[src/rtl/serial_adder.sv]
// Bit-serial LSB-first adder: one full-adder cell plus a carry flop, one bit per clock.
// Operands are latched on an accepted start; sum/carry are presented with a one-cycle done pulse.
module serial_adder #(
    parameter int WIDTH = 8
) (
    input  logic             clk,
    input  logic             rst_n,
    input  logic             start,
    input  logic [WIDTH-1:0] a,
    input  logic [WIDTH-1:0] b,
    output logic             busy,
    output logic             done,
    output logic [WIDTH-1:0] sum,
    output logic             carry,
    output logic             sum_bit,
    output logic             sum_bit_valid
);
    localparam int CW = (WIDTH > 1) ? $clog2(WIDTH) : 1;

    typedef enum logic [1:0] {IDLE, RUN, DONE} state_t;

    state_t           state_q, state_d;
    logic [WIDTH-1:0] a_sh_q, a_sh_d;
    logic [WIDTH-1:0] b_sh_q, b_sh_d;
    logic [WIDTH-1:0] sum_q, sum_d;
    logic [CW-1:0]    cnt_q, cnt_d;
    logic             c_q, c_d;
    logic             carry_q, carry_d;

    // Full adder as two half adders joined by an OR on their carries.
    logic ha1_s, ha1_c, ha2_s, ha2_c, fa_s, fa_c;
    assign ha1_s = a_sh_q[0] ^ b_sh_q[0];
    assign ha1_c = a_sh_q[0] & b_sh_q[0];
    assign ha2_s = ha1_s ^ c_q;
    assign ha2_c = ha1_s & c_q;
    assign fa_s  = ha2_s;
    assign fa_c  = ha1_c | ha2_c;

    always_comb begin
        state_d = state_q;
        a_sh_d  = a_sh_q;
        b_sh_d  = b_sh_q;
        sum_d   = sum_q;
        cnt_d   = cnt_q;
        c_d     = c_q;
        carry_d = carry_q;
        case (state_q)
            IDLE: begin
                if (start) begin
                    a_sh_d  = a;
                    b_sh_d  = b;
                    c_d     = 1'b0;
                    cnt_d   = '0;
                    sum_d   = '0;
                    carry_d = 1'b0;
                    state_d = RUN;
                end
            end
            RUN: begin
                c_d    = fa_c;
                a_sh_d = a_sh_q >> 1;
                b_sh_d = b_sh_q >> 1;
                // Sum bits enter at the MSB so the LSB ends up in bit 0 after WIDTH shifts.
                sum_d            = sum_q >> 1;
                sum_d[WIDTH-1]   = fa_s;
                cnt_d            = cnt_q + CW'(1);
                if (cnt_q == CW'(WIDTH - 1)) begin
                    carry_d = fa_c;
                    state_d = DONE;
                end
            end
            DONE: state_d = IDLE;
            default: state_d = IDLE;
        endcase
    end

    always_ff @(posedge clk) begin
        if (!rst_n) begin
            state_q <= IDLE;
            a_sh_q  <= '0;
            b_sh_q  <= '0;
            sum_q   <= '0;
            cnt_q   <= '0;
            c_q     <= 1'b0;
            carry_q <= 1'b0;
        end else begin
            state_q <= state_d;
            a_sh_q  <= a_sh_d;
            b_sh_q  <= b_sh_d;
            sum_q   <= sum_d;
            cnt_q   <= cnt_d;
            c_q     <= c_d;
            carry_q <= carry_d;
        end
    end

    assign busy          = (state_q == RUN) || (state_q == DONE);
    assign done          = (state_q == DONE);
    assign sum           = sum_q;
    assign carry         = carry_q;
    assign sum_bit_valid = (state_q == RUN);
    assign sum_bit       = (state_q == RUN) & fa_s;
endmodule

[config.mk]
export PLATFORM = ihp-sg13g2
export DESIGN_NAME = serial_adder
export DESIGN_NICKNAME = d
export VERILOG_FILES = /design/src/rtl/serial_adder.sv
export SDC_FILE = /design/constraint.sdc
export NUM_CORES = 1
export LEC_CHECK = 0
export ABC_AREA = 0
export BUFFER_PORTS_ARGS = -buffer_cell sg13g2_buf_2
export CAP_MARGIN = 10
export CORE_MARGIN = 20
export CORE_UTILIZATION = 31
export CTS_CLUSTER_SIZE = 8
export DETAILED_ROUTE_END_ITERATION = 7
export MAX_ROUTING_LAYER = Metal4
export REMOVE_ABC_BUFFERS = 1
export SLEW_MARGIN = 10
export SYNTH_ARGS = -nofsm -noshare
export SYNTH_HDL_FRONTEND = slang
export SYNTH_SLANG_ARGS = --single-unit
[constraint.sdc]
create_clock -name clk -period 0.91 [get_ports clk]
set_input_delay 0.091 -clock clk [delete_from_list [all_inputs] [get_ports clk]]
set_output_delay 0.091 -clock clk [all_outputs]
set_load 0.05 [all_outputs]
==> impl_results.md, run 1 <==
- Num CTS Buffers: 9
- IO Pins: 32
- CTS clk-pin slew, worst paths: 0.04 ns
- Worst slew pin tran: 0.163 ns
- Placed cell count: 232
- CTS root buffer: buf_4
- Die width: 137 µm
- WL final: 5.36 mm
- Final period util: 1.02
- Max_cap viols: 0
- Post-DRT Antenna Nets: 0
- Setup WS pre-CTS: 0.0298 ns
- Final worst slack: -0.0225 ns
- Reg2reg setup slack: -0.02 ns
- Initial core utilization: 0.332
- Clk sinks: 31
- Yosys warning count: 1
- Htree depth: 3
- Die height: 137 µm
- Slowest CP cell: dfrbpq_2
- Seq/Total Area, Yosys: 0.523
- Fraction of layout cells with a size suffix above 1: 0.306
- Number of fill cells: 556
- Buffers on Ports: 31
- DP HPWL: between 4 and 5 mm
- Pwr Density: 801 nW/µm²
- Fmax: between 1000 and 1500 MHz
- Final setup TNS: -0.0479 ns
- Failing checks: negative setup slack
- Nets@finish: 268
- Area growth syn-to-layout: 27.3%
- Status: complete, but fails checks
- Tot Pwr: 2.96 mW
- Core area: 8750 µm²
- Final min period: 0.933 ns
- Die ar.: 18700 µm²
- Arr. time, crit path: 1.02 ns
- Register area: 1530 µm²
- Hold Fails Final Rpt: 0
- Largest net degree at the start of global routing: 9
- Core Util, Final: 0.422
- Hold_ws: 0.0384 ns
- GRT Util Overall: 0.0609
- Slew Limit Fails: 0
- Startpoint types: flip-flop
- Setup crit end kind: flip-flop
- Vias in the first global route: 1384
- Leakage: 335 nW
- Worst path required time: 1.00 ns
- # setup viols final: 3
- ANT cells: 0
- CP max stage delay: 0.19 ns
- Worst VDD drop: 0.00472 V
- Top_reg_cell synth: dfrbpq_1
- Drt first-iter violations: 34
- GPL Wtd Cong: 0.595
- Critical path's top delay family: buffers and inverters
- Cell Count, Final, Fillers Out: ~250
- Wirelength per Cell: 21.6 µm
- Slew HR: 0.935
- Syn Std Cell Area: 2900 µm²
- Clock skew: 0.00334 ns
- Area of the multi-input gates: ~1100 µm²
- Post-Syn Instances: roughly 160
- Setup CP Type: flip-flop to flip-flop
- Unique cell type count in the Yosys netlist: 26
- Placed cell areas: about 3400 µm²
- Max FO, Critical Path: 7
- Clock Path Buffers: 2
- Total grt overflow: 0
- Synth Register Bits: 31
- RSZ-0062 raised after global routing: true
- Later-pin clock latency in the skew report: 0.22 ns
- First-pass GRT wire length: around 8.6 mm
- First-pass iteration count of the detailed router: 4
- Max-fanout violation count: 0
- Via Count: 1300
- FP Rows: 24
- Syn Area/Cell: between 15 and 20 µm²
- Final Cell Area: 3700 µm²
- # Taps: 0
- Bufs and invs on worst path: 3
- Post-route DRC: 0
- CTS Hold Bufs: 0
- Crit path cell chain: nand2b_2 -> buf_8 -> buf_2 -> buf_4 -> nand2_1 -> a21oi_2
- Initial antenna violation count: 0
- Hold crit path type: input port to flip-flop
- Vias per cell: between 5 and 6
- CTS tree: done
## area by class of cell
cell class              count  area share
clock buffers               9      0.0353
clock inverters             1     0.00147
inverters                   3      0.0123
multi-input cells         112       0.295
flip-flops and latches     31       0.413
tie cells                  31      0.0609
repair buffers             61       0.182
## report_power, final
part / internal [mW] / switching, mW
logic: 0.151 / 0.181
registers: 1.92 / 0.0300
clock network: 0.364 / 0.314
total: 2.44 / 0.525
## Yosys cell counts (2+ instances only)
library cell	number	area share
o21ai_1	19	0.059
xnor2_1	3	0.015
dfrbpq_1	31	0.52
nor2b_1	2	0.0063
inv_1	2	0.0038
buf_8	6	0.049
nand3_1	2	0.0063
nand2_1	17	0.043
and3_1	2	0.0088
a22oi_1	11	0.041
nor2_2	3	0.011
buf_16	2	0.031
buf_2	2	0.0063
a21oi_2	8	0.040
nor2_1	14	0.035
a21oi_1	24	0.075
## final timing paths
check	startpoint	endpoint	cells past startpoint
setup / recovery	state_q[1]	b_sh_q[3]	6
hold / removal	a[2]	a_sh_q[2]	3
setup reg to reg	state_q[1]	b_sh_q[3]	6
hold reg to reg	sum[0]	sum[0]	2
## logic make-up after synthesis
family,Yosys count,share of synthesized area
AOI/OAI and AO/OA,62,0.216
and+or+nand+nor,46,0.133
other,1,0.00250
muxes,1,0.00688
buffers and inverters,14,0.104
xor gates and xnor gates,3,0.0150
DFF,31,0.523
## tightest hold or removal path, stage by stage
cell	delay, ns
buf_2	0.06
nand2_1	0.03
a21oi_1	0.05
## cells in the final DEF, fill, tap and decap left out, drive strengths merged
cell type / n
a21oi: 32
a22oi: 11
and2: 1
and3: 2
buf: 70
dfrbpq: 31
inv: 4
mux2: 1
nand2: 17
nand2b: 2
nand3: 2
nand3b: 1
nor2: 17
nor2b: 2
o21ai: 19
or2: 2
tiehi: 31
xnor2: 3
## flip-flops by register name (all words and copies together) (netlist names)
| name | flops |
|---|---|
| b_sh_q | 8 |
| state_q | 2 |
| cnt_q | 3 |
| carry | 1 |
| a_sh_q | 8 |
| c_q | 1 |
| sum | 8 |
## what timing repair did
action                                  CTS  global route
gates resized for setup                  15             9
endpoints found under the hold margin     0             0
setup buffers                             9             0
pin swaps                                 4             3
endpoints found under the setup margin    4            24
## per-layer routing
| layer | GRT usage | up-vias | wire length [µm] |
|---|---|---|---|
| Metal1 | - | 723 | - |
| Metal2 | 0.115 | 553 | 2950 |
| Metal3 | 0.0661 | 24 | 2300 |
| Metal4 | 0 | 0 | 112 |
| Metal5 | - | - | 0 |
No activity file was read; power rests on OpenSTA's default activity.
==> run 2: changes to the inputs <==
--- a/config.mk
+++ b/config.mk
@@ -5,7 +5,7 @@
 export SDC_FILE = /design/constraint.sdc
 export NUM_CORES = 1
 export LEC_CHECK = 0
-export ABC_AREA = 0
+export ABC_AREA = 1
 export BUFFER_PORTS_ARGS = -buffer_cell sg13g2_buf_2
 export CAP_MARGIN = 10
 export CORE_MARGIN = 20
==> run 2 against run 1 <==
Compared with the run above:
- the run still ends with negative setup slack unresolved
- critical endpoint is now sum_bit
- non-clock buffer count is 1 higher
- clock skew is 0.0018 ns higher
- fmax is 0.14% higher
- highest routed layer unchanged
- largest cell class unchanged
- worst hold slack better by 0.016 ns
- combinational power is 23% higher
- clock power is 1% higher
- final cell count is 3.6% higher
- sequential power hardly changed
- global-route usage is 0.24 points lower
==> impl_results.md, run 2 <==
- Crit path cell chain: inv_2 -> nand2_2 -> inv_2 -> nand3_1 -> inv_1 -> buf_8
- Arr. time, crit path: 0.84 ns
- Slew Limit Fails: 0
- Post-route DRC: 0
- IO Pins: 32
- Critical path's top delay family: buffers and inverters
- Final worst slack: -0.0212 ns
- Wirelength per Cell: 20.2 µm
- Status: complete, but fails checks
- Clock skew: ~0.0051 ns
- Htree depth: 3
- CTS tree: done
- Clock Path Buffers: 2
- Vias in the first global route: 1361
- Die width: 133 µm
- CP most frequent cell: inv_2
- Tot Pwr: 3.06 mW
- Unique cell type count in the Yosys netlist: 18
- Fmax: ~1100 MHz
- Num CTS Buffers: 9
- Pwr Density: 814 nW/µm²
- GRT Util Overall: 0.0585
- Clk sinks: 31
- Final period util: 1.02
- First-pass iteration count of the detailed router: 4
- # Taps: 0
- Placed cell areas: 3240 µm²
- Yosys top cell area share: 0.568
- FP Rows: 23
- Area growth syn-to-layout: 40.3%
- Syn Area/Cell: 16.1 µm²
- Bufs and invs on worst path: 4
- Final min period: around 0.93 ns
- Max_cap viols: 0
- Post-synth top area cell: dfrbpq_1
- Max-fanout violation count: 0
- Most frequent cells in the layout: 34 x a21oi_1, 31 x tiehi, 31 x buf_2
- Failing checks: negative setup slack
- Initial core utilization: 0.332
- CTS root buffer: buf_4
- Nets@finish: 277
- Worst VDD drop: 0.00948 V
- # setup viols final: 3
- Commonest non-fill, non-tap cell in the layout: a21oi_1
- Synth cell count leaders: 35 x a21oi_1, 31 x dfrbpq_1, 17 x nor2_1
- Top_reg_cell synth: dfrbpq_1
- Setup crit end kind: output pin
- Setup CP Type: flip-flop to output pin
- Final Cell Area: 3750 µm²
- Initial antenna violation count: 0
- Leakage: 289 nW
- RSZ-0062 raised after global routing: true
- Fraction of layout cells with a size suffix above 1: 0.284
- Post-DRT Antenna Nets: 0
- Yosys warning count: 1
- Worst slew pin tran: 0.182 ns
- Most frequent cell after synthesis: a21oi_1
- Drt first-iter violations: 34
- Slowest CP cell: dfrbpq_1
- Buffers on Ports: 31
- Slew HR: 0.928
- Via Count: 1235
- Post-Syn Instances: 166
- Area contributors post-synth: dfrbpq_1 57%, a21oi_1 12%, o21ai_1 5.4%
- CTS Hold Bufs: 0
- Hold crit path type: input port to flip-flop
- Total grt overflow: 0
- Seq/Total Area, Yosys: 0.568
- Vias per cell: 4.81
- Hold Fails Final Rpt: 0
- Later-pin clock latency in the skew report: 0.22 ns
- ANT cells: 0
- Setup WS pre-CTS: around 0.014 ns
- First-pass GRT wire length: 7.95 mm
- Number of fill cells: 497
- CP max stage delay: 0.18 ns
- Syn Std Cell Area: about 2700 µm²
- WL final: slightly above 5 mm
- Core area: 8050 µm²
- Synth Register Bits: 31
- Die height: 133 µm
- Max FO, Critical Path: 4
- DP HPWL: slightly below 4 mm
- Die ar.: 17700 µm²
- GPL Wtd Cong: 0.608
- CTS clk-pin slew, worst paths: 0.04 ns
- Startpoint types: flip-flop
- Worst path required time: between 0.8 and 0.9 ns
- Largest net degree at the start of global routing: 9
run 2: cell count changes after synthesis, sizes merged, moves of 3 or more:
cell / change
nor2b: +13
inv: +7
a22oi: -4
nand2: -4
a21oi: +3
o21ai: -3
xnor2: -3
run 2: final timing paths:
path / from / end / slack (ns) / cells past startpoint
min reg2reg: cnt_q[2] / cnt_q[2] / 0.30 / 2
max reg2reg: state_q[0] / a_sh_q[6] / 0.02 / 5
min: b[7] / b_sh_q[7] / 0.05 / 3
max: state_q[1] / sum_bit / -0.02 / 6
run 2: logic make-up (layout without fill, tap and decap cells):
| kind of cell | Yosys count | count (layout) | share of synthesized area |
|---|---|---|---|
| compound gates | 58 | 58 | 0.201 |
| simple gates | 55 | 55 | 0.169 |
| flops | 31 | 31 | 0.568 |
| buf+inv | 21 | 82 | 0.0597 |
| other cells | 1 | 31 | 0.00271 |
run 2: what timing repair did:
action | 4_1_cts | 5_1_grt
pin swaps | 2 | 6
endpoints found under the hold margin | 0 | 0
setup endpoints to repair | 3 | 29
setup buffers | 6 | 9
gates resized for setup | 22 | 24
gates cloned | 0 | 0
run 2: layer usage:
| layer | GRT usage | up-vias | wire length [µm] |
|---|---|---|---|
| Metal1 | - | 737 | - |
| Metal2 | 0.0999 | 494 | 2950 |
| Metal5 | - | - | 0 |
| Metal4 | 0 | 0 | 10 |
| Metal3 | 0.0713 | 4 | 2220 |
run 2: stage by stage:
stage	setup TNS [ns]	utilization	cells	hold slack (ns)
finish	-0.0531	0.466	257	0.0546
detailed placement	0	0.402	234	0.283
global route	-0.915	0.466	257	0.0475
floorplan	-8.21	-	185	0.177
global placement	0	0.402	234	0.281
CTS	-0.133	0.438	250	0.0468
run 2: where the power goes:
group / switching [mW] / internal [mW] / total [mW]
Sequential: 0.0283 / 1.94 / 1.96
Combinational: 0.194 / 0.211 / 0.406
Clock: 0.321 / 0.364 / 0.685
Total: 0.544 / 2.51 / 3.06
run 2: final cells by class:
cell class,instances,area [µm²],area share
clock buffers,9,131,0.0348
clock inverters,1,5.44,0.00145
inverters,10,63.5,0.0169
multi-input cells,113,1020,0.271
flip-flops and latches,31,1520,0.406
tie cells,31,225,0.0599
repair buffers,62,787,0.210
run 2: worst min-delay path: cells and delay by family:
| family | cells | cell delay [ns] |
|---|---|---|
| buf+inv | 1 | 0.06 |
| compound gates | 1 | 0.05 |
| simple gates | 1 | 0.03 |
